==> src/rtl/csr_conv_scheduler_if.sv <==
// Handshake bundle between the CSR entry source / MAC array and the scheduler.
//   start                          frame start pulse
//   entry_valid/ready/value/row/col/last   CSR nonzero entry stream
//   mac_valid/ready/value/kidx/out_row/out_col   scatter-accumulate commands
//   busy, done, entry_count, cmd_count    status
// Modport slave is the scheduler; modport master is the side driving entries
// and accepting MAC commands.
interface csr_conv_scheduler_if #(
    parameter int word_length = 8,
    parameter int col_length  = 8,
    parameter int kidx_width  = 5,
    parameter int count_width = 16
);
    logic                   start;
    logic                   entry_valid;
    logic                   entry_ready;
    logic [word_length-1:0] entry_value;
    logic [col_length-1:0]  entry_row;
    logic [col_length-1:0]  entry_col;
    logic                   entry_last;
    logic                   mac_valid;
    logic                   mac_ready;
    logic [word_length-1:0] mac_value;
    logic [kidx_width-1:0]  mac_kidx;
    logic [col_length-1:0]  mac_out_row;
    logic [col_length-1:0]  mac_out_col;
    logic                   busy;
    logic                   done;
    logic [count_width-1:0] entry_count;
    logic [count_width-1:0] cmd_count;

    modport slave (
        input  start, entry_valid, entry_value, entry_row, entry_col, entry_last, mac_ready,
        output entry_ready, mac_valid, mac_value, mac_kidx, mac_out_row, mac_out_col,
               busy, done, entry_count, cmd_count
    );

    modport master (
        output start, entry_valid, entry_value, entry_row, entry_col, entry_last, mac_ready,
        input  entry_ready, mac_valid, mac_value, mac_kidx, mac_out_row, mac_out_col,
               busy, done, entry_count, cmd_count
    );
endinterface

==> src/rtl/csr_conv_scheduler.sv <==
// Sparse convolution scheduler for one CSR-encoded frame. Each accepted entry
// (value, row, col) is expanded into kernel_size x kernel_size taps; every tap
// whose output coordinate lands inside the valid-convolution output map issues
// one scatter-accumulate command (value, kidx, out_row, out_col) to the MAC array.
// Ports:
//   clk  rising-edge clock
//   rst  asynchronous active-high reset
//   bus  csr_conv_scheduler_if.slave: start, entry stream, MAC command stream, status
//
// state   | meaning
// --------+-----------------------------------------------------------
// S_IDLE  | waiting for start; counters hold last frame's totals
// S_FETCH | entry_ready high, waiting for the next CSR entry
// S_ISSUE | walking taps (ky,kx) of the latched entry
// S_DONE  | one-cycle done pulse, then back to idle
module csr_conv_scheduler #(
    parameter int word_length = 8,
    parameter int col_length  = 8,
    parameter int kernel_size = 5,
    parameter int image_size  = 36,
    parameter int kidx_width  = 5,
    parameter int count_width = 16
) (
    input logic                 clk,
    input logic                 rst,
    csr_conv_scheduler_if.slave bus
);
    localparam int OUT = image_size - kernel_size + 1;
    localparam int KW  = (kernel_size > 1) ? $clog2(kernel_size) : 1;
    localparam logic [col_length:0] OUT_MAX = (col_length + 1)'(OUT - 1);
    localparam logic [KW-1:0]       K_LAST  = KW'(kernel_size - 1);

    typedef enum logic [1:0] {S_IDLE, S_FETCH, S_ISSUE, S_DONE} state_t;

    state_t                 r_state;
    state_t                 w_state_nxt;
    logic [word_length-1:0] r_value;
    logic [col_length-1:0]  r_row;
    logic [col_length-1:0]  r_col;
    logic                   r_last;
    logic [KW-1:0]          r_ky;
    logic [KW-1:0]          r_kx;
    logic [count_width-1:0] r_entry_count;
    logic [count_width-1:0] r_cmd_count;

    logic                   w_entry_ready;
    logic                   w_busy;
    logic                   w_done;
    logic                   w_in_issue;
    logic                   w_tap_valid;
    logic                   w_mac_valid;
    logic                   w_entry_fire;
    logic                   w_cmd_fire;
    logic                   w_tap_adv;
    logic                   w_last_tap;
    logic                   w_frame_clear;
    logic [col_length:0]    w_ky_ext;
    logic [col_length:0]    w_kx_ext;
    logic [col_length:0]    w_orow_ext;
    logic [col_length:0]    w_ocol_ext;
    logic [kidx_width-1:0]  w_kidx;

    // One extra bit so r-ky never wraps: an underflowing tap is rejected by the
    // r>=ky term and the upper-bound check sees the true difference.
    assign w_ky_ext    = (col_length + 1)'(r_ky);
    assign w_kx_ext    = (col_length + 1)'(r_kx);
    assign w_orow_ext  = {1'b0, r_row} - w_ky_ext;
    assign w_ocol_ext  = {1'b0, r_col} - w_kx_ext;
    assign w_tap_valid = ({1'b0, r_row} >= w_ky_ext) && ({1'b0, r_col} >= w_kx_ext) &&
                         (w_orow_ext <= OUT_MAX) && (w_ocol_ext <= OUT_MAX);
    assign w_kidx      = kidx_width'(r_ky) * kidx_width'(kernel_size) + kidx_width'(r_kx);

    assign w_in_issue    = (r_state == S_ISSUE);
    assign w_mac_valid   = w_in_issue && w_tap_valid;
    assign w_cmd_fire    = w_mac_valid && bus.mac_ready;
    assign w_entry_fire  = w_entry_ready && bus.entry_valid;
    // Out-of-range taps are skipped in a single cycle without waiting on mac_ready.
    assign w_tap_adv     = w_in_issue && (!w_tap_valid || bus.mac_ready);
    assign w_last_tap    = (r_ky == K_LAST) && (r_kx == K_LAST);
    assign w_frame_clear = (r_state == S_IDLE) && bus.start;

    always_ff @(posedge clk or posedge rst) begin
        if (rst) r_state <= S_IDLE;
        else     r_state <= w_state_nxt;
    end

    always_comb begin
        w_state_nxt   = r_state;
        w_entry_ready = 1'b0;
        w_busy        = 1'b1;
        w_done        = 1'b0;
        case (r_state)
            S_IDLE: begin
                w_busy = 1'b0;
                if (bus.start) w_state_nxt = S_FETCH;
            end
            S_FETCH: begin
                w_entry_ready = 1'b1;
                if (bus.entry_valid) w_state_nxt = S_ISSUE;
            end
            S_ISSUE: begin
                if (w_tap_adv && w_last_tap) w_state_nxt = r_last ? S_DONE : S_FETCH;
            end
            S_DONE: begin
                w_done      = 1'b1;
                w_state_nxt = S_IDLE;
            end
            default: w_state_nxt = S_IDLE;
        endcase
    end

    always_ff @(posedge clk or posedge rst) begin
        if (rst) begin
            r_value <= '0;
            r_row   <= '0;
            r_col   <= '0;
            r_last  <= 1'b0;
            r_ky    <= '0;
            r_kx    <= '0;
        end else if (w_entry_fire) begin
            r_value <= bus.entry_value;
            r_row   <= bus.entry_row;
            r_col   <= bus.entry_col;
            r_last  <= bus.entry_last;
            r_ky    <= '0;
            r_kx    <= '0;
        end else if (w_tap_adv) begin
            if (w_last_tap) begin
                r_ky <= '0;
                r_kx <= '0;
            end else if (r_kx == K_LAST) begin
                r_kx <= '0;
                r_ky <= r_ky + KW'(1);
            end else begin
                r_kx <= r_kx + KW'(1);
            end
        end
    end

    always_ff @(posedge clk or posedge rst) begin
        if (rst) begin
            r_entry_count <= '0;
            r_cmd_count   <= '0;
        end else if (w_frame_clear) begin
            r_entry_count <= '0;
            r_cmd_count   <= '0;
        end else begin
            if (w_entry_fire && (r_entry_count != '1)) r_entry_count <= r_entry_count + count_width'(1);
            if (w_cmd_fire && (r_cmd_count != '1))     r_cmd_count   <= r_cmd_count + count_width'(1);
        end
    end

    assign bus.entry_ready = w_entry_ready;
    assign bus.busy        = w_busy;
    assign bus.done        = w_done;
    assign bus.mac_valid   = w_mac_valid;
    assign bus.mac_value   = w_mac_valid ? r_value : '0;
    assign bus.mac_kidx    = w_mac_valid ? w_kidx : '0;
    assign bus.mac_out_row = w_mac_valid ? w_orow_ext[col_length-1:0] : '0;
    assign bus.mac_out_col = w_mac_valid ? w_ocol_ext[col_length-1:0] : '0;
    assign bus.entry_count = r_entry_count;
    assign bus.cmd_count   = r_cmd_count;
endmodule

==> src/flat_wrapper.sv <==
// flat-port wrapper written by rule: the top's interface ports become plain ports
module csr_conv_scheduler_flat 
#(
    parameter int word_length = 8,
    parameter int col_length  = 8,
    parameter int kernel_size = 5,
    parameter int image_size  = 36,
    parameter int kidx_width  = 5,
    parameter int count_width = 16
)
  (clk, rst, bus_start, bus_entry_valid, bus_entry_value, bus_entry_row, bus_entry_col, bus_entry_last, bus_mac_ready, bus_entry_ready, bus_mac_valid, bus_mac_value, bus_mac_kidx, bus_mac_out_row, bus_mac_out_col, bus_busy, bus_done, bus_entry_count, bus_cmd_count);
  csr_conv_scheduler_if #(.word_length(word_length), .col_length(col_length), .kidx_width(kidx_width), .count_width(count_width)) bus_i ();
  input logic clk;
  input logic rst;
  input wire logic [$bits(bus_i.start)-1:0] bus_start;
  input wire logic [$bits(bus_i.entry_valid)-1:0] bus_entry_valid;
  input wire logic [$bits(bus_i.entry_value)-1:0] bus_entry_value;
  input wire logic [$bits(bus_i.entry_row)-1:0] bus_entry_row;
  input wire logic [$bits(bus_i.entry_col)-1:0] bus_entry_col;
  input wire logic [$bits(bus_i.entry_last)-1:0] bus_entry_last;
  input wire logic [$bits(bus_i.mac_ready)-1:0] bus_mac_ready;
  output wire logic [$bits(bus_i.entry_ready)-1:0] bus_entry_ready;
  output wire logic [$bits(bus_i.mac_valid)-1:0] bus_mac_valid;
  output wire logic [$bits(bus_i.mac_value)-1:0] bus_mac_value;
  output wire logic [$bits(bus_i.mac_kidx)-1:0] bus_mac_kidx;
  output wire logic [$bits(bus_i.mac_out_row)-1:0] bus_mac_out_row;
  output wire logic [$bits(bus_i.mac_out_col)-1:0] bus_mac_out_col;
  output wire logic [$bits(bus_i.busy)-1:0] bus_busy;
  output wire logic [$bits(bus_i.done)-1:0] bus_done;
  output wire logic [$bits(bus_i.entry_count)-1:0] bus_entry_count;
  output wire logic [$bits(bus_i.cmd_count)-1:0] bus_cmd_count;
  assign bus_i.start = bus_start;
  assign bus_i.entry_valid = bus_entry_valid;
  assign bus_i.entry_value = bus_entry_value;
  assign bus_i.entry_row = bus_entry_row;
  assign bus_i.entry_col = bus_entry_col;
  assign bus_i.entry_last = bus_entry_last;
  assign bus_i.mac_ready = bus_mac_ready;
  assign bus_entry_ready = bus_i.entry_ready;
  assign bus_mac_valid = bus_i.mac_valid;
  assign bus_mac_value = bus_i.mac_value;
  assign bus_mac_kidx = bus_i.mac_kidx;
  assign bus_mac_out_row = bus_i.mac_out_row;
  assign bus_mac_out_col = bus_i.mac_out_col;
  assign bus_busy = bus_i.busy;
  assign bus_done = bus_i.done;
  assign bus_entry_count = bus_i.entry_count;
  assign bus_cmd_count = bus_i.cmd_count;
  csr_conv_scheduler #(.word_length(word_length), .col_length(col_length), .kernel_size(kernel_size), .image_size(image_size), .kidx_width(kidx_width), .count_width(count_width)) u_core (.clk(clk), .rst(rst), .bus(bus_i));
endmodule
==> config.mk <==
export PLATFORM = ihp-sg13g2
export DESIGN_NAME = csr_conv_scheduler_flat
export DESIGN_NICKNAME = d
export VERILOG_FILES = /design/src/rtl/csr_conv_scheduler_if.sv /design/src/rtl/csr_conv_scheduler.sv /design/src/flat_wrapper.sv
export SDC_FILE = /design/constraint.sdc
export NUM_CORES = 1
export LEC_CHECK = 0
export BUFFER_PORTS_ARGS = -buffer_cell sg13g2_buf_2
export CORE_MARGIN = 20
export CORE_UTILIZATION = 28
export DETAILED_ROUTE_END_ITERATION = 8
export GPL_TIMING_DRIVEN = 1
export SETUP_SLACK_MARGIN = 0.02
export SYNTH_ARGS = -nofsm -noshare
export SYNTH_HDL_FRONTEND = slang
export SYNTH_SLANG_ARGS = --single-unit
==> constraint.sdc <==
create_clock -name clk -period 1.8 [get_ports clk]
set_clock_uncertainty 0.15 [all_clocks]
set_input_delay 0.27 -clock clk [delete_from_list [all_inputs] [get_ports clk]]
set_output_delay 0.27 -clock clk [all_outputs]
set_load 0.005 [all_outputs]
* Word level (Yosys, flattened, before mapping)
Index checks and enable logic that the tools add are counted.
** Word-level totals
- Register bits :: 65
- Bits of input ports :: 30
- Output and inout port bits :: 65
** Cells by class
- $add $sub $neg :: 7
- $mul :: 1
- $lt $le $gt $ge :: 4
- Eq/ne operators :: 10
- Mux-type cells :: 24
- Reduce and logical (&&, ||, !) cells :: 21
** Operators with widths (number)
- 2-to-1 mux 16 bit :: 4
- adder 16 x 1 -> 16 bit, second input constant :: 2
- != test 16 bit, second input constant :: 2
- 2-to-1 mux 3 bit :: 8
- 2-to-1 mux 8 bit :: 3
- less-or-equal comparator 9 x 5 -> 1 bit, second input constant :: 2
- subtractor 8 x 3 -> 9 bit :: 2
- greater-or-equal comparator 8 x 3 -> 1 bit :: 2
- logical AND 1 bit :: 12
- 2-to-1 mux 2 bit :: 4
- one-hot mux 2 bit (4 select lines) :: 1
- adder 3 x 1 -> 3 bit, second input constant :: 2
- equality test 3 bit, second input constant :: 2
- != test 2 bit, second input constant :: 3
- nonzero test 2 bit :: 3
- adder 5 x 3 -> 5 bit :: 1
- multiplier 3 x 3 -> 5 bit, second input constant :: 1
- 2-to-1 mux 5 bit :: 1
- equality test 2 bit, second input constant :: 2
- 2-to-1 mux 1 bit :: 3
- AND reduction 3 bit :: 1
- nonzero test 3 bit :: 1
- equality test 2 x 1 -> 1 bit, second input constant :: 1
- logical NOT 2 bit :: 1
- 3 further kinds :: 3

* Longest topological paths before layout
Gate-level depths: netlist of the first run.
- Depth after elaboration :: 10
- Gate-level depth with buffers :: 10
- Mapped depth without buffers :: 8

* Worst setup path before layout of the first run
Ideal clock, no wire load.
- Path kind :: reg2out
- Start point :: register u_core.r_kx[2]
- End point :: output bus_mac_value[0]
- Arrival :: 1208 ps
- Data required time :: 1380 ps
- Path slack :: 172 ps
- Stages on the path, launching flop included :: 10
- Buffers on the path :: 2
- Cell sequence :: dfrbpq_1 buf_8 inv_4 nor2_1 a221oi_1 xor2_1 nand2_2 inv_4 buf_2 and2_1
** On the way
- Cells in the longest elaborated chain, start to end :: 6
- Elaborated cells on any way between the ends :: 8
- Those cells by class :: add/sub: 1; order compare: 2; mux: 1; reduce/logical: 4
** Ends and longest elaborated chain
- start: declaration :: line csr_conv_scheduler.sv:42 : logic [KW-1:0] r_kx;
- start signal: assignment :: line csr_conv_scheduler.sv:135 : r_kx <= r_kx + KW'(1);
- parallel branches: the longest is 3 deep, another holds subtractor 8 x 3 -> 9 bit
- logical AND 1 bit (*) :: line csr_conv_scheduler.sv:70 : (w_orow_ext <= OUT_MAX) && (w_ocol_ext <= OUT_MAX);
- logical AND 1 bit (*) :: line csr_conv_scheduler.sv:74 : assign w_mac_valid = w_in_issue && w_tap_valid;
- via bus_mac_valid :: line flat_wrapper.sv:23 : output wire logic [$bits(bus_i.mac_valid)-1:0] bus_mac_valid;
- 2-to-1 mux 8 bit (*) :: line csr_conv_scheduler.sv:157 : assign bus.mac_value = w_mac_valid ? r_value : '0;
- end: declaration :: line flat_wrapper.sv:24 : output wire logic [$bits(bus_i.mac_value)-1:0] bus_mac_value;
Mark *: on every way through the listed nets, which the timed path passes.

* Final worst setup path of the first run
- Start point :: register u_core.r_row[7]
- End point :: output bus_mac_out_col[3]
** On the way
- Cells in the longest elaborated chain, start to end :: 6
- Elaborated cells on any way between the ends :: 8
- Those cells by class :: add/sub: 1; order compare: 2; mux: 1; reduce/logical: 4
** Ends and longest elaborated chain
- start: declaration :: line csr_conv_scheduler.sv:38 : logic [col_length-1:0] r_row;
- start signal: assignment :: line csr_conv_scheduler.sv:122 : r_row <= bus.entry_row;
- subtractor 8 x 3 -> 9 bit or greater-or-equal comparator 8 x 3 -> 1 bit (tied branches) :: line csr_conv_scheduler.sv:67, csr_conv_scheduler.sv:69
- less-or-equal comparator 9 x 5 -> 1 bit or logical AND 1 bit (tied branches) :: line csr_conv_scheduler.sv:70, csr_conv_scheduler.sv:69
- logical AND 1 bit (*) :: line csr_conv_scheduler.sv:69 : assign w_tap_valid = ({1'b0, r_row} >= w_ky_ext) && ({1'b0, r_col} >= w_kx_ext) &&
- logical AND 1 bit (*) :: line csr_conv_scheduler.sv:70
- logical AND 1 bit (*) :: line csr_conv_scheduler.sv:74
- 2-to-1 mux 8 bit (*) :: line csr_conv_scheduler.sv:160 : assign bus.mac_out_col = w_mac_valid ? w_ocol_ext[col_length-1:0] : '0;
- end: declaration :: line flat_wrapper.sv:27 : output wire logic [$bits(bus_i.mac_out_col)-1:0] bus_mac_out_col;
Every way passes the cells marked *; elsewhere a longest branch is shown, timed or not.

==> results of run 1 <==
[worst paths after layout]
| kind | endpoint | slack (ns) | cells past startpoint |
|---|---|---|---|
| worst max register to register | u_core.bus.cmd_count[8] | 0.06 | 11 |
| worst max-delay path | bus_mac_out_col[3] | -0.09 | 9 |
| worst min register to register | u_core.r_value[2] | 0.17 | 1 |
| max in group asynchronous | u_core.r_row[2] | 0.93 | 4 |
| min in group asynchronous | u_core.bus.cmd_count[1] | 0.23 | 2 |
| worst min-delay path | u_core.r_value[3] | 0.02 | 2 |
[cells by family (layout without fill, tap and decap cells)]
family | Yosys count | count (layout) | share of synthesized area (%)
other cells | 1 | 6 | 0.105
flops | 65 | 65 | 46.0
simple gates | 182 | 182 | 24.0
xor+xnor | 21 | 21 | 4.40
mux | 29 | 29 | 7.60
compound gates | 88 | 88 | 12.5
buf+inv | 52 | 231 | 5.45
[area by class of cell]
class	instances	area, µm²
Clock buffer	17	749
Tie cell	6	43.5
Inverter	23	136
Multi-Input combinational cell	320	3420
Fill cell	1527	14400
Timing Repair Buffer	176	1750
Clock inverter	15	81.6
Sequential cell	65	3200
[flip-flops by register name, indices dropped and copies added (netlist names)]
name / count
u_core.r_last: 1
u_core.bus.cmd_count: 16
u_core.r_value: 8
u_core.r_row: 8
u_core.r_col: 8
u_core.r_kx: 3
u_core.r_state: 2
u_core.r_ky: 3
u_core.bus.entry_count: 16
[per-layer routing]
layer	vias up	part of all wire, %	global-route usage (%)
Metal5	-	0	0
Metal4	0	1.6	0
Metal3	75	42	8.59
Metal2	1637	56	14.5
Metal1	1909	-	-
[placed cells by master, fill, tap and decap left out, types with 2 or more instances in the layout]
| master | count |
|---|---|
| nor2_1 | 33 |
| nor2b_1 | 8 |
| or4_1 | 3 |
| nor4_1 | 5 |
| buf_1 | 64 |
| buf_2 | 93 |
| and4_1 | 2 |
| nand4_1 | 12 |
| tielo | 6 |
| buf_4 | 2 |
| nand3b_1 | 4 |
| a21o_1 | 8 |
| and2_1 | 20 |
| dlygate4sd3_1 | 5 |
| a21oi_1 | 26 |
| xor2_1 | 6 |
| nor4_2 | 2 |
| a22oi_1 | 4 |
| nand2_1 | 26 |
| buf_8 | 11 |
| nand3_1 | 20 |
| dfrbpq_1 | 59 |
| a21oi_2 | 6 |
| nand2b_1 | 13 |
| o21ai_1 | 41 |
| buf_16 | 18 |
| dfrbpq_2 | 6 |
| nor2b_2 | 2 |
| inv_1 | 36 |
| nor3_1 | 7 |
| inv_4 | 2 |
| xnor2_1 | 15 |
| nor2_2 | 7 |
| or3_1 | 7 |
| mux2_1 | 29 |
| a221oi_1 | 3 |
| or2_1 | 7 |
[repair_timing]
action,CTS,global route
gates resized for setup,25,14
pin swaps,6,17
endpoints found under the setup margin,26,37
endpoints found under the hold margin,1,4
hold buffers,1,4
setup buffers,12,13
[worst max-delay path, stage by stage, from the launching register on]
cell	delay [ns]
dfrbpq_1	0.19
or4_1	0.23
nor3_2	0.10
a22oi_1	0.11
nor2_2	0.11
nand2_2	0.12
buf_1	0.11
buf_8	0.09
nor2_1	0.06
buf_2	0.09
[power by group]
| group | total, mW | switching (mW) | internal, mW |
|---|---|---|---|
| Sequential | 2.39 | 0.121 | 2.27 |
| Combinational | 1.93 | 0.960 | 0.971 |
| Clock | 1.91 | 0.556 | 1.35 |
| Total | 6.23 | 1.64 | 4.59 |
[stage by stage]
stage / instance area [µm²] / cells
floorplan: 6960 / 443
global placement: 8030 / 561
detailed placement: 8030 / 561
CTS: 9110 / 606
global route: 9370 / 622
finish: 9370 / 622
==> flow_metrics.py, run 1 <==
metrics = {
    "status": {
        "status": "complete, but fails checks",
        "violations": "fanout limit, setup timing",
    },
    "routing": {
        "dr_wl_metal4_um": 255,
        "first_pass_iters": 4,
        "vias_per_cell": 5.82,
        "dr_wl_metal3_um": 6930,
        "drt_iter0_drc": 173,
        "drcViolationCount": 0,
        "ant_nets": 0,
        "wl_metal2_um": 9130,
        "vias": 3621,
        "wl_per_cell_um": 26.2,
        "totalWireLength_um": 16300,
    },
    "clock_network": {
        "clock_path_buffers": 2,
        "clockRootBuffer": "buf_8",
        "path_clk_slew_ns": 0.03,
        "cts_buffers": 17,
        "cts_sinks": 65,
        "clk_latency_ns": 0.29,
        "htree_num_levels": 4,
        "tritoncts": "built",
    },
    "setup_path": {
        "crit_arrival_ns": 1.47,
        "crit_type": "flop to output pin",
        "reg2reg_from": "u_core.r_col[4]",
        "required_ns": 1.38,
        "crit_start": "u_core.r_row[7]",
        "crit_path_start_kind": "flop",
        "cp_max_fo": 6,
        "critPathCaptureType": "output pin",
    },
    "finish": {
        "final_core_util_pct": 39.5,
        "n_antenna_cell": 0,
        "syn_to_final_growth_pct": 35.4,
        "drive_above_1_share_pct": 24.4,
        "finalNetCount": 639,
    },
    "logic_synthesis": {
        "ys_warn_count": 1,
        "synth_common_cells": "dfrbpq_1 (65), o21ai_1 (41), nor2_1 (40), a21oi_1 (30), mux2_1 (29)",
        "synth_cell_type_count": 36,
        "yosysSeqAreaShare_pct": 46.0,
        "yosys.area.top_type_share_pct": 46.0,
        "synth_most_common_cell": "dfrbpq_1",
        "synth_area_leaders": "dfrbpq_1 (46%), mux2_1 (7.6%), o21ai_1 (5.4%)",
        "synth.avg_cell_area_um2": 15.8,
        "synth.ff_latch_count": 65,
        "synth_largest_area_cell": "dfrbpq_1",
        "postSynthCellCount": 438,
        "synthFlopType": "dfrbpq_1",
        "synth_area_um2": 6920,
    },
    "place": {
        "io_buffer_count": 88,
        "dp_hpwl_um": 12700,
        "dp_slack_ns": 0.00485,
        "place.gp.congestion": 0.522,
    },
    "timing": {
        "tightest_slew_ns": 0.240,
        "finalMaxSlewViolations": 0,
        "setup_tns_ns": -1.61,
        "finalSetupViolCount": 24,
        "min_period_ns": 1.89,
        "min_period_over_period_pct": 105,
        "fin_ws_ns": -0.0949,
        "clock.fmax_mhz": 528,
        "drv_fanout": 1,
        "hold_ws_ns": 0.0199,
        "hold_violations": 0,
        "slew_headroom_pct": 90.4,
        "rsz0062_at_grt": "true",
    },
    "global_routing": {
        "gr-total-overflow": 0,
        "grtUsageTotal_pct": 5.61,
        "grt_max_degree": 17,
        "grt_pass1_wl_um": 24700,
        "grt_pass1_vias": 3603,
        "antenna_found_initial": 0,
    },
    "flow_run": {
        "maxCapViolCount": 0,
    },
    "die": {
        "pin_count": 95,
        "die_h_um": 197,
        "dieWidth_um": 197,
        "row_count": 40,
        "tap_cells": 0,
        "die_area_um2": 38900,
        "core_um2": 23700,
        "start_util_pct": 29.2,
    },
    "pwr": {
        "total_power_mw": 6.23,
        "cellPowerDensity_nw_per_um2": 665,
        "total_leakage_power_nw": 953,
        "ir_drop_mv": 19.3,
    },
    "min_path": {
        "hp-start": "bus_entry_value[3]",
        "min_path_type": "input pin to flop",
    },
}
(Power assumes the default switching activity.)
==> run 2: changes to the inputs <==
- clock period: 1.8 -> 2 ns (I/O delays scaled with it)
==> flow_metrics.py, run 2 (synthesis gave the netlist of run 1 again) <==
metrics = {
    "clock_network": {
        "cts_sinks": 65,
        "clock_path_buffers": 2,
        "clk_latency_ns": 0.29,
        "htree_num_levels": 4,
        "clockRootBuffer": "buf_8",
        "path_clk_slew_ns": 0.03,
        "cts_buffers": 17,
        "tritoncts": "built",
    },
    "finish": {
        "most-common-layout-cells": "buf_2 (95), dfrbpq_1 (60), buf_1 (53)",
        "final_common_cell": "buf_2",
        "syn_to_final_growth_pct": 29.3,
        "drive_above_1_share_pct": 22.7,
        "finalNetCount": 617,
        "multiInputGateArea_um2": 3380,
        "register_area_um2": 3190,
        "nFillCells": 1529,
        "final_core_util_pct": 37.7,
        "n_antenna_cell": 0,
        "finalInstanceArea_um2": 8950,
    },
    "global_routing": {
        "grt_pass1_vias": 3484,
        "grt_pass1_wl_um": 24000,
        "grt.busiest_layer": "Metal2",
        "antenna_found_initial": 0,
        "use_metal2_pct": 14.3,
        "gr-usage-metal3_pct": 8.31,
        "gr-usage-metal4_pct": 0,
        "grt_max_degree": 17,
        "gr-total-overflow": 0,
        "grtUsageTotal_pct": 5.49,
    },
    "routing": {
        "first_pass_iters": 4,
        "vias_per_cell": 5.95,
        "vias": 3568,
        "totalWireLength_um": 16000,
        "ant_nets": 0,
        "drt_iter0_drc": 220,
        "drcViolationCount": 0,
        "wl_per_cell_um": 26.7,
    },
    "pwr": {
        "cellPowerDensity_nw_per_um2": 600,
        "total_leakage_power_nw": 975,
        "ir_drop_mv": 7.25,
        "total_power_mw": 5.37,
    },
    "setup_path": {
        "critPathCaptureType": "output pin",
        "worst_path_max_delay_cell": "xor2_1",
        "required_ns": 1.55,
        "cpMostUsedCell": "buf_2",
        "r2r_cells": 12,
        "r2r_end": "u_core.bus.cmd_count[4]",
        "cp_max_fo": 5,
        "rrSetupSlack_ns": 0.10,
        "crit_type": "flop to output pin",
        "reg2reg_from": "u_core.r_col[0]",
        "crit_path_start_kind": "flop",
        "cpPeakStageDelay_ns": 0.22,
        "crit_arrival_ns": 1.51,
        "cp_cell_sequence": "nand2b_2 -> a21oi_2 -> a221oi_1 -> xor2_1 -> nand2_2 -> inv_4 -> buf_2 -> and2_1 -> buf_2",
    },
    "die": {
        "die_h_um": 197,
        "die_area_um2": 38900,
        "tap_cells": 0,
        "start_util_pct": 29.2,
        "core_um2": 23700,
        "pin_count": 95,
        "dieWidth_um": 197,
        "row_count": 40,
    },
    "min_path": {
        "hp-start": "bus_entry_value[4]",
        "holdPathStages": 2,
        "min_to": "u_core.r_value[4]",
        "min_path_type": "input pin to flop",
    },
    "place": {
        "dp_hpwl_um": 12600,
        "place.gp.congestion": 0.526,
        "io_buffer_count": 88,
        "placed_cell_area_um2": 7890,
        "dp_slack_ns": 0.0892,
    },
    "timing": {
        "min_period_over_period_pct": 98.0,
        "hold_violations": 0,
        "rsz0062_at_grt": "true",
        "finalSetupViolCount": 0,
        "min_period_ns": 1.96,
        "setup_tns_ns": 0,
        "slew_headroom_pct": 90.0,
        "drv_fanout": 1,
        "finalMaxSlewViolations": 0,
        "tightest_slew_ns": 0.251,
        "fin_ws_ns": 0.0401,
        "clock.fmax_mhz": 510,
    },
    "status": {
        "violations": "fanout limit",
        "status": "complete, but fails checks",
    },
    "flow_run": {
        "maxCapViolCount": 0,
    },
}
run 2: worst max path at each step:
stage,start,end,slack [ns],cells after the start
6_report,u_core.r_col[0],bus_mac_value[5],0.04,9
2_1_floorplan,rst,u_core.bus.cmd_count[0],0.20,1
3_5_place_dp,u_core.bus.entry_count[0],u_core.bus.entry_count[4],0.09,8
4_1_cts,u_core.r_col[0],bus_mac_out_row[0],0.03,8
5_1_grt,u_core.r_col[2],bus_mac_value[0],-0.07,9
3_3_place_gp,u_core.bus.entry_count[0],u_core.bus.entry_count[9],0.16,8
run 2: final cells by class:
| class | instances | share of cell area, % |
|---|---|---|
| tie cells | 6 | 0.487 |
| flip-flops and latches | 65 | 35.7 |
| clock inverters | 15 | 0.913 |
| multi-input cells | 320 | 37.8 |
| clock buffers | 17 | 8.38 |
| repair buffers | 154 | 15.2 |
| inverters | 23 | 1.52 |
run 2: metal layers:
metal | part of all wire, % | routed length, µm | vias up
Metal1 | - | - | 1865
Metal5 | 0.056 | 9 | -
Metal4 | 1.1 | 178 | 4
Metal2 | 56 | 8990 | 1633
Metal3 | 43 | 6810 | 66
run 2: repair_timing:
item,4_1_cts,5_1_grt
setup buffers,10,8
resized for setup,8,9
pin swaps,3,9
hold endpoints to repair,1,0
hold buffers,1,0
setup endpoints to repair,21,40
run 2: report_power, final:
part / total (mW) / switching [mW] / internal (mW)
Clock: 1.72 / 0.499 / 1.22
Sequential: 2.16 / 0.116 / 2.04
Combinational: 1.50 / 0.805 / 0.691
Total: 5.37 / 1.42 / 3.95
run 2: per-stage QoR:
| step | hold WS [ns] | instances |
|---|---|---|
| 5_1_grt | 0.00950 | 600 |
| 3_3_place_gp | 0.155 | 549 |
| 3_5_place_dp | 0.159 | 549 |
| 6_report | 0.0497 | 600 |
| 4_1_cts | 0.0258 | 592 |
| 2_1_floorplan | 0.144 | 443 |
run 2: worst max-delay path, delay by kind of cell, from the launching register on:
family | cells | cell delay [ns]
and+or+nand+nor | 3 | 0.32
xor gates and xnor gates | 1 | 0.22
buffers and inverters | 3 | 0.24
AOI/OAI and AO/OA | 2 | 0.23
DFF | 1 | 0.19
==> run 3: changes to the inputs <==
==> constraint.sdc (replaced) <==
create_clock -name clk -period 2 [get_ports clk]
set_clock_uncertainty 0.15 [all_clocks]
set_input_delay 0.2 -clock clk [delete_from_list [all_inputs] [get_ports clk]]
set_output_delay 0.2 -clock clk [all_outputs]
set_load 0.005 [all_outputs]
==> flow_metrics.py, run 3 (synthesis gave the netlist of run 1 again) <==
metrics = {
    "status": {
        "status": "complete, but fails checks",
        "violations": "fanout limit",
    },
    "die": {
        "row_count": 40,
        "core_um2": 23700,
        "tap_cells": 0,
        "dieWidth_um": 197,
        "die_area_um2": 38900,
        "start_util_pct": 29.2,
        "pin_count": 95,
        "die_h_um": 197,
    },
    "global_routing": {
        "grt_pass1_wl_um": 25000,
        "gr-total-overflow": 0,
        "antenna_found_initial": 0,
        "grt_max_degree": 17,
        "grtUsageTotal_pct": 5.66,
        "grt_pass1_vias": 3655,
    },
    "pwr": {
        "total_leakage_power_nw": 965,
        "ir_drop_mv": 12.0,
        "cellPowerDensity_nw_per_um2": 580,
    },
    "finish": {
        "n_antenna_cell": 0,
        "most-common-layout-cells": "buf_2 (92), dfrbpq_1 (64), buf_1 (49)",
        "finalNetCount": 634,
        "syn_to_final_growth_pct": 33.5,
        "final_common_cell": "buf_2",
        "nFillCells": 1508,
        "finalNonFillerCells": 617,
        "finalInstanceArea_um2": 9240,
        "multiInputGateArea_um2": 3360,
        "register_area_um2": 3190,
        "drive_above_1_share_pct": 20.1,
    },
    "clock_network": {
        "clock_path_buffers": 2,
        "tritoncts": "built",
        "clk_latency_ns": 0.30,
        "htree_num_levels": 4,
        "cts_buffers": 17,
        "path_clk_slew_ns": 0.03,
        "clockRootBuffer": "buf_8",
        "cts_sinks": 65,
    },
    "place": {
        "place.gp.congestion": 0.521,
        "dp_hpwl_um": 12600,
        "io_buffer_count": 88,
        "placed_cell_area_um2": 7850,
        "dp.cells": 545,
    },
    "setup_path": {
        "cpPeakStageDelay_ns": 0.21,
        "crit_arrival_ns": 1.49,
        "required_ns": 1.65,
        "cpMostUsedCell": "buf_2",
        "cp_cell_sequence": "or4_1 -> nor3_1 -> a22oi_1 -> nor2_2 -> nand2_2 -> inv_4 -> buf_2 -> and2_1 -> buf_2",
        "worst_path_max_delay_cell": "or4_1",
        "critPathCaptureType": "output pin",
        "crit_path_start_kind": "flop",
        "cp_max_fo": 6,
        "crit_type": "flop to output pin",
    },
    "timing": {
        "hold_ws_ns": 0.0261,
        "rsz0062_at_grt": "true",
        "min_period_ns": 1.84,
        "slew_headroom_pct": 90.1,
        "drv_fanout": 1,
        "min_period_over_period_pct": 92.2,
        "tightest_slew_ns": 0.248,
        "setup_tns_ns": 0,
        "clock.fmax_mhz": 542,
        "finalSetupViolCount": 0,
        "finalMaxSlewViolations": 0,
        "hold_violations": 0,
    },
    "min_path": {
        "min_path_type": "input pin to flop",
    },
    "flow_run": {
        "maxCapViolCount": 0,
    },
    "routing": {
        "totalWireLength_um": 16300,
        "dr_wl_metal4_um": 496,
        "drt_iter0_drc": 165,
        "dr_wl_metal3_um": 6950,
        "vias": 3615,
        "wl_metal2_um": 8860,
        "wl_per_cell_um": 26.4,
        "drcViolationCount": 0,
        "first_pass_iters": 6,
        "vias_per_cell": 5.86,
        "ant_nets": 0,
    },
}
==> run 3: changes by cell type in the layout (fill, tap and decap cells not counted), moves of 2 or more <==
cell,previous run,this run
buf_1,53,49
buf_8,4,2
dlygate4sd3_1,1,27
dfrbpq_2,5,1
buf_2,95,92
dfrbpq_1,60,64
==> run 3: stage by stage <==
stage | utilization, % | setup slack, ns | power (mW)
floorplan | - | 0.305 | 3.07
global placement | 33.1 | 0.149 | 3.51
detailed placement | 33.1 | 0.0761 | 3.55
CTS | 38.6 | 0.0340 | 5.35
global route | 38.9 | 0.00517 | 5.64
finish | 38.9 | 0.156 | 5.36
==> run 3: worst paths after layout <==
check / startpoint / end / slack, ns / depth (start not counted)
worst max-delay path: u_core.r_row[7] / bus_mac_value[6] / 0.16 / 9
max in group asynchronous: rst / u_core.bus.cmd_count[5] / 1.10 / 4
worst min-delay path: bus_start / u_core.r_state[0] / 0.03 / 3
worst min register to register: u_core.r_value[3] / u_core.r_value[3] / 0.17 / 1
min in group asynchronous: rst / u_core.bus.entry_count[15] / 0.13 / 2
worst max register to register: u_core.bus.entry_count[0] / u_core.bus.entry_count[8] / 0.19 / 9
==> run 3: final cells by class <==
| type | instances | area share [%] |
|---|---|---|
| Multi-Input combinational cell | 320 | 36.4 |
| Sequential cell | 65 | 34.5 |
| Timing Repair Buffer | 171 | 18.2 |
| Clock buffer | 17 | 8.11 |
| Inverter | 23 | 1.47 |
| Clock inverter | 15 | 0.884 |
| Tie cell | 6 | 0.471 |
==> run 3: what timing repair did <==
action,CTS,global route
endpoints found under the setup margin,22,32
setup buffers,4,9
pin swaps,2,6
endpoints found under the hold margin,29,0
resized for setup,2,6
hold buffers,27,0
==> run 3: metal layers <==
| metal | global-route usage, % | share of wire (%) | vias to the layer above |
|---|---|---|---|
| Metal4 | 0.0114 | 3.0 | 2 |
| Metal3 | 8.51 | 43 | 89 |
| Metal1 | - | - | 1893 |
| Metal5 | 0 | 0.012 | - |
| Metal2 | 14.9 | 54 | 1631 |
==> run 3: where the power goes <==
part	internal, mW	switching [mW]	total [mW]
Sequential	2.04	0.124	2.16
Combinational	0.683	0.788	1.47
Clock	1.22	0.507	1.73
==> run 3: worst max-delay path, delay by kind of cell, from the launching register on <==
kind | cells | cell delay (ns)
compound gates | 1 | 0.12
buf+inv | 3 | 0.23
flops | 1 | 0.19
simple gates | 5 | 0.67
